--- config.mk ---
export PLATFORM = ihp-sg13g2
export DESIGN_NAME = onehot_decode_pipe
export DESIGN_NICKNAME = d
export VERILOG_FILES = /design/src/rtl/decode_pkg.sv /design/src/rtl/onehot_encode_core.sv /design/src/rtl/onehot_decode_pipe.sv
export SDC_FILE = /design/constraint.sdc
export NUM_CORES = 1
export LEC_CHECK = 0
export BUFFER_PORTS_ARGS = -buffer_cell sg13g2_buf_2
export CAP_MARGIN = 20
export CORE_MARGIN = 20
export CORE_UTILIZATION = 30
export CTS_CLUSTER_SIZE = 7
export DETAILED_ROUTE_END_ITERATION = 10
export MAX_ROUTING_LAYER = Metal4
export REMOVE_ABC_BUFFERS = 1
export SYNTH_ARGS = -nofsm -noshare
export SYNTH_HDL_FRONTEND = slang
export SYNTH_SLANG_ARGS = --single-unit
export TNS_END_PERCENT = 5
--- constraint.sdc ---
create_clock -name clk -period 1.5 [get_ports clk]
set_clock_uncertainty 0.15 [all_clocks]
set_input_delay 0.225 -clock clk [delete_from_list [all_inputs] [get_ports clk]]
set_output_delay 0.225 -clock clk [all_outputs]
set_load 0.02 [all_outputs]
--- src/rtl/decode_pkg.sv ---
// rtl/decode_pkg.sv - shared mode encodings, occupancy states and lane-decode helpers
package decode_pkg;

    localparam logic MODE_ONEHOT = 1'b0;
    localparam logic MODE_THERM  = 1'b1;

    typedef enum logic [1:0] {
        OCC_EMPTY = 2'd0,
        OCC_ONE   = 2'd1,
        OCC_FULL  = 2'd2
    } occ_t;

    // Thermometer mask: lane pos is lit for every lane at or below idx.
    function automatic logic therm_bit(input int pos, input int idx);
        return pos <= idx;
    endfunction

    function automatic logic lane_bit(input logic mode, input int pos, input int idx);
        logic bit_val;
        bit_val = 1'b0;
        case (mode)
            MODE_ONEHOT: bit_val = (pos == idx);
            MODE_THERM:  bit_val = therm_bit(pos, idx);
        endcase
        return bit_val;
    endfunction

endpackage

--- src/rtl/onehot_encode_core.sv ---
// rtl/onehot_encode_core.sv - combinational index to one-hot/thermometer vector with range flag
module onehot_encode_core
    import decode_pkg::*;
#(
    parameter int IDX_W   = 3,
    parameter int NUM_OUT = 8
) (
    input  logic [IDX_W-1:0]   idx,
    input  logic               mode,
    output logic [NUM_OUT-1:0] vec,
    output logic               err
);

    localparam logic [IDX_W:0] LIMIT = (IDX_W + 1)'(NUM_OUT);

    // Out-of-range indices blank the whole vector instead of aliasing onto a lane.
    always_comb begin
        err = ({1'b0, idx} >= LIMIT);
        for (int i = 0; i < NUM_OUT; i++) begin
            vec[i] = !err && lane_bit(mode, i, int'(idx));
        end
    end

endmodule

--- src/rtl/onehot_decode_pipe.sv ---
// rtl/onehot_decode_pipe.sv - registered index decoder with output register and optional skid entry
module onehot_decode_pipe
    import decode_pkg::*;
#(
    parameter int IDX_W   = 3,
    parameter int NUM_OUT = 8,
    parameter int SKID    = 1
) (
    input  logic               clk,
    input  logic               rst,
    input  logic               flush,
    input  logic               in_valid,
    output logic               in_ready,
    input  logic [IDX_W-1:0]   in_idx,
    input  logic               in_mode,
    output logic               out_valid,
    input  logic               out_ready,
    output logic [NUM_OUT-1:0] out_vec,
    output logic               out_err
);

    typedef struct packed {
        logic [NUM_OUT-1:0] vec;
        logic               err;
    } entry_t;

    occ_t               state;
    occ_t               state_nxt;
    entry_t             dec;
    entry_t             out_q;
    entry_t             skid_q;
    logic [NUM_OUT-1:0] dec_vec;
    logic               dec_err;
    logic               in_fire;
    logic               out_fire;
    logic               load_out_dec;
    logic               load_out_skid;
    logic               load_skid;

    onehot_encode_core #(
        .IDX_W   (IDX_W),
        .NUM_OUT (NUM_OUT)
    ) u_core (
        .idx  (in_idx),
        .mode (in_mode),
        .vec  (dec_vec),
        .err  (dec_err)
    );

    assign dec = '{vec: dec_vec, err: dec_err};

    always_ff @(posedge clk) begin
        if (rst || flush) begin
            state <= OCC_EMPTY;
        end else begin
            state <= state_nxt;
        end
    end

    always_comb begin
        state_nxt = state;
        case (state)
            OCC_EMPTY: if (in_fire) state_nxt = OCC_ONE;
            OCC_ONE: begin
                if (in_fire && !out_fire) begin
                    state_nxt = OCC_FULL;
                end else if (!in_fire && out_fire) begin
                    state_nxt = OCC_EMPTY;
                end
            end
            OCC_FULL:  if (out_fire) state_nxt = OCC_ONE;
            default:   state_nxt = OCC_EMPTY;
        endcase
    end

    always_comb begin
        out_valid = (state != OCC_EMPTY);
    end

    assign in_fire  = in_valid && in_ready;
    assign out_fire = out_valid && out_ready;

    // A simultaneous in/out transfer reloads the output register directly, so no bubble.
    assign load_out_dec  = in_fire && ((state == OCC_EMPTY) || ((state == OCC_ONE) && out_fire));
    assign load_out_skid = out_fire && (state == OCC_FULL);
    assign load_skid     = (SKID != 0) && in_fire && (state == OCC_ONE) && !out_fire;

    generate
        if (SKID != 0) begin : g_skid
            logic ready_q;
            always_ff @(posedge clk) begin
                if (rst || flush) begin
                    ready_q <= 1'b1;
                end else begin
                    ready_q <= (state_nxt != OCC_FULL);
                end
            end
            assign in_ready = ready_q;
        end else begin : g_noskid
            assign in_ready = !out_valid || out_ready;
        end
    endgenerate

    always_ff @(posedge clk) begin
        if (rst || flush) begin
            out_q  <= '0;
            skid_q <= '0;
        end else begin
            if (load_out_dec) begin
                out_q <= dec;
            end else if (load_out_skid) begin
                out_q <= skid_q;
            end
            if (load_skid) begin
                skid_q <= dec;
            end
        end
    end

    assign out_vec = out_q.vec;
    assign out_err = out_q.err;

endmodule

---- Word level (Yosys, flattened, before mapping) ----
Cells that the tools add are included.
storage, ports and cells
  flip-flop bits (word level) ............. 19
  output and inout port bits .............. 11
  word-level logic and storage cells ...... 54
  input bits .............................. 9
operators by class
  bitwise logic cells ..................... 1
  mux-type cells .......................... 15
  reductions and logical operators ........ 17
  order comparisons ....................... 7
  equality and inequality tests ........... 10
operators by type and width
  operator                                            number
  two-way mux 9 bit                                   2
  case mux 1 bit (2 select lines)                     8
  == test 3 bit, first input constant                 4
  <= comparator 3 bit, first input constant           4
  logical AND 1 bit                                   9
  two-way mux 2 bit                                   4
  == test 2 x 3 -> 1 bit, first input constant        2
  <= comparator 2 x 3 -> 1 bit, first input constant  2
  case mux 2 bit (3 select lines)                     1
  nonzero test 2 bit                                  2
  == test 1 x 3 -> 1 bit, first input constant        1
  <= comparator 1 x 3 -> 1 bit, first input constant  1
  zero test 3 bit                                     1
  == test 2 x 1 -> 1 bit, second input constant       1
  == test 2 bit, second input constant                1
  zero test 1 bit                                     2
  zero test 2 bit                                     1
  logical OR 1 bit                                    2
  inequality test 2 bit, second input constant        1
  inverter 1 bit                                      1

---- Depth between registers and ports, before layout ----
  word-level depth ........................ 7
  mapped depth ............................ 5
  mapped depth without buffers ............ 4

---- Cells and area by module ----
Synthesis repeated with hierarchy kept, for this count alone.
second synthesis, totals
  cells, all modules ...................... 129
  area total of the unflattened synthesis .. 2053.9 um2
modules (own cells, without submodules)
  module              area each (um2)  cells an instance  sequential area each (um2)  times used
  onehot_decode_pipe  1861.6           109                1028.8                      1
  onehot_encode_core  192.3            20                 0.0                         1

---- Least setup slack after synthesis ----
Ideal clock, no wire load.
  path kind ............................... reg-to-reg
  start ................................... register g_skid.ready_q, in the netlist in_ready
  end ..................................... register out_q (netlist bit out_vec[5])
  required time ........................... 1.212 ns
  buffers on the path ..................... 1
  setup slack ............................. 0.361 ns
  library setup time ...................... 0.138 ns
  clock period less this slack ............ 1.139 ns
  stages on the path, launching flop included .. 6
  arrival time ............................ 0.851 ns
  cell sequence ........................... dfrbpq_1 nand3b_1 nor2_2 buf_8 a21oi_2 a221oi_1
between the ends
  cells in the longest elaborated chain, start to end .. 3
  elaborated cells between the ends (all ways) .. 4
  classes of those cells .................. mux (1); reduce/logical (3)
RTL lines
  element                                                         line                       RTL
  start: declaration                                              onehot_decode_pipe.sv:90   logic ready_q;
  start signal: assignment                                        onehot_decode_pipe.sv:95   ready_q <= (state_nxt != OCC_FULL);
  logical AND 1 bit (*)                                           onehot_decode_pipe.sv:80   assign in_fire = in_valid && in_ready;
  logical AND 1 bit (*)                                           onehot_decode_pipe.sv:84   assign load_out_dec = in_fire && ((state == OCC_EMPTY) || ((state == OCC_ONE) && out_fire));
  two-way mux 9 bit / nonzero test 2 bit (equally long branches)  n/a
  end signal: assignment                                          onehot_decode_pipe.sv:112  out_q <= skid_q;
  end: declaration                                                onehot_decode_pipe.sv:30   entry_t out_q;
Every way passes the cells marked *; elsewhere a longest branch is shown, timed or not.
A chain may end at the register's enable or synchronous reset.

---- Final worst setup path ----
  start ................................... register state[0]
  end ..................................... register skid_q[3] (netlist bit)
between the ends
  cells in the longest elaborated chain, start to end .. 4
  elaborated cells between the ends (all ways) .. 6
  classes of those cells .................. eq/ne (1); reduce/logical (5)
RTL lines
  element                   line                       RTL
  start: declaration        onehot_decode_pipe.sv:27   occ_t state;
  start signal: assignment  onehot_decode_pipe.sv:56   state <= state_nxt;
  nonzero test 2 bit        onehot_decode_pipe.sv:77   out_valid = (state != OCC_EMPTY);
  logical AND 1 bit         onehot_decode_pipe.sv:81   assign out_fire = out_valid && out_ready;
  zero test 1 bit           onehot_decode_pipe.sv:86   assign load_skid = (SKID != 0) && in_fire && (state == OCC_ONE) && !out_fire;
  logical AND 1 bit (*)     onehot_decode_pipe.sv:86
  end signal: assignment    onehot_decode_pipe.sv:107  skid_q <= '0;
  end signal: assignment    onehot_decode_pipe.sv:115  skid_q <= dec;
  end: declaration          onehot_decode_pipe.sv:31   entry_t skid_q;
Marked as above.

==> run_results.csv <==
group,metric,value,unit
logic_synthesis,postSynthCellCount,115,
logic_synthesis,ys_seq_elements,19,
global_route,antenna_found_initial,0,
min_path,hp-class,"in -> reg",
power,ir_worst_vdd,2180,uV
logic_synthesis,synth_area_leaders,"dfrbpq_1 (50%), mux2_1 (6.9%), a21oi_1 (6.4%)",
sta,slew_violations,0,
floorplan,start_util,31.3,%
setup_path,worstSetupEndpointType,"flop",
routing,antenna_left,0,
logic_synthesis,yosysTopAreaCell,"dfrbpq_1",
sta,tns,0,ns
cts,cts_hold_buf,0,
floorplan,die_w,119,um
global_route,grt_usage,5.20,%
sta,fanout_violations,0,
placed_design,io_buffers,18,
logic_synthesis,synth_area,1850,sq um
layout,n_antenna_cell,0,
sta,tightest_slew,0.316,ns
run_status,status,"finished clean",
cts,root_buffer,"buf_4",
layout,final_layout_size_suffix_gt1_share,18.5,%
placed_design,dp_hpwl,2670,um
sta,setup_viol,0,
setup_path,crit_slowest_cell,"nand2b_1",
sta,relSlewSlack,87.4,%
routing,wl,3420,um
floorplan,dieArea,14100,sq um
layout,area_growth,20.0,%
logic_synthesis,ys_seq_area_share,50.2,%
routing,drt_iter0_markers,56,
cts,cts-resized-gates,0,
setup_path,start_kind,"flop",
setup_path,crit_type,"reg -> reg",
setup_path,cp_max_fo,8,
sta,rsz0062_at_grt,"false",
layout,final_cell_mix,"dfrbpq_1 (19), tiehi (19), buf_2 (18), nand2_1 (16), nor2_1 (15)",
routing,wl_per_cell,21.8,um
placed_design,routabilityCongestion,0.630,
global_route,grt_remaining_overflow,0,
power,power.density,464,nW/um^2
routing,drt_pre_antenna_iters,4,
cts,cts_buffer_depth,2,
cts,insertion_delay,0.19,ns
cts,cts_buffers,5,
logic_synthesis,syn_avg_cell_area,16.1,sq um
global_route,grt_pass1_vias,922,
logic_synthesis,yosysWarnings,1,
floorplan,num_rows,20,
routing,drc,0,
routing,viasPerCell,5.38,
global_route,grt_pass1_wl,5640,um
cts,postCtsSetupRepairBufs,0,
floorplan,taps,0,
run,drv_cap,0,
layout,finalNonFillerCells,157,
sta,finalCritPeriodShare,80.8,%
cts,clk_pin_slew_worst_paths,0.04,ns
logic_synthesis,synth_top_cell_area_share,50.2,%
floorplan,die_h,119,um
setup_path,slowest_delay,0.24,ns
layout,final_nets,167,
cts,cts_tree,"built",
cts,cts_sinks,19,
floorplan,core,5910,sq um
setup_path,worstPathArrival,1.13,ns
placed_design,dp.cells,151,
global_route,grt_max_degree,9,
sta,fmax,825,MHz
sta,fin_crit,1.21,ns
cts,cts_max_level,2,
logic_synthesis,synth_cell_type_count,24,
sta,finalHoldViolCount,0,
power,p_leak,236,nW
floorplan,io_pins,20,
setup_path,path_cells,"nor2b_1 > nand2b_1 > buf_1 > nand2_1 > a21oi_1",
setup_path,cp_data_required_time,1.42,ns
routing,dr_total_vias,844,
## layout make-up
class / count / area, sq um
clock buffers: 5 / 72.6
clock inverters: 1 / 5.44
repair buffers: 25 / 230
tie cells: 20 / 145
multi-input cells: 83 / 816
flip-flops and latches: 19 / 931
fillers: 401 / 3690
inverters: 4 / 21.8
## path summary, 6_finish.rpt
path | endpoint | slack (ns) | startpoint | depth (start not counted)
hold reg to reg | skid_q[7]$_SDFFE_PP0P_ | 0.16 | skid_q[7]$_SDFFE_PP0P_ | 2
setup reg to reg | skid_q[3]$_SDFFE_PP0P_ | 0.29 | state[0]$_SDFF_PP0_ | 5
setup / recovery | skid_q[3]$_SDFFE_PP0P_ | 0.29 | state[0]$_SDFF_PP0_ | 5
hold / removal | out_vec[7]$_SDFFE_PP0P_ | 0.12 | in_idx[2] | 3
## per-stage QoR
step | setup slack [ns] | power, mW | instance area, sq um | hold slack, ns | util, %
2_1_floorplan | 0.348 | 0.759 | 1910 | 0.127 | -
3_3_place_gp | 0.270 | 0.795 | 2140 | 0.141 | 36.3
3_5_place_dp | 0.228 | 0.797 | 2140 | 0.149 | 36.3
4_1_cts | 0.273 | 1.04 | 2220 | 0.122 | 37.6
5_1_grt | 0.177 | 1.07 | 2220 | 0.143 | 37.6
6_report | 0.288 | 1.03 | 2220 | 0.120 | 37.6
## cell usage after synthesis (all sizes together)
| cell | instances |
|---|---|
| a21oi | 14 |
| a221oi | 6 |
| a22oi | 1 |
| buf | 7 |
| dfrbpq | 19 |
| inv | 4 |
| mux2 | 7 |
| nand2 | 16 |
| nand2b | 1 |
| nand3 | 1 |
| nand3b | 2 |
| nor2 | 16 |
| nor2b | 3 |
| nor3 | 5 |
| o21ai | 2 |
| or2 | 9 |
| tiehi | 1 |
| tielo | 1 |
## cell families after synthesis
group | synth area share [%]
DFF | 50.2
muxes | 6.86
AOI/OAI and AO/OA | 13.4
other | 0.784
and+or+nand+nor | 23.8
buffers and inverters | 4.90
## power by group
part	internal [mW]	total, mW	switching [mW]
Combinational	0.0374	0.0891	0.0516
Sequential	0.695	0.699	0.00441
Clock	0.124	0.242	0.117
Total	0.857	1.03	0.173
## worst max-delay path, delay by kind of cell (launching register included)
kind	cells	cell delay [ns]
simple gates	3	0.52
buf+inv	1	0.14
flops	1	0.23
compound gates	1	0.06
## flip-flops by register name (all words and copies together), names as in the netlist
register / cells
out_vec: 8
skid_q: 8
in_ready: 1
state: 2
## per-layer routing
metal   wire length [um]  share of wire [%]  track usage (%)
Metal3              1460                 43             5.58
Metal2              1920                 56             9.90
Metal5                 0                  0                -
Metal4                28               0.82                0
No activity file was read; power rests on OpenSTA's default activity.
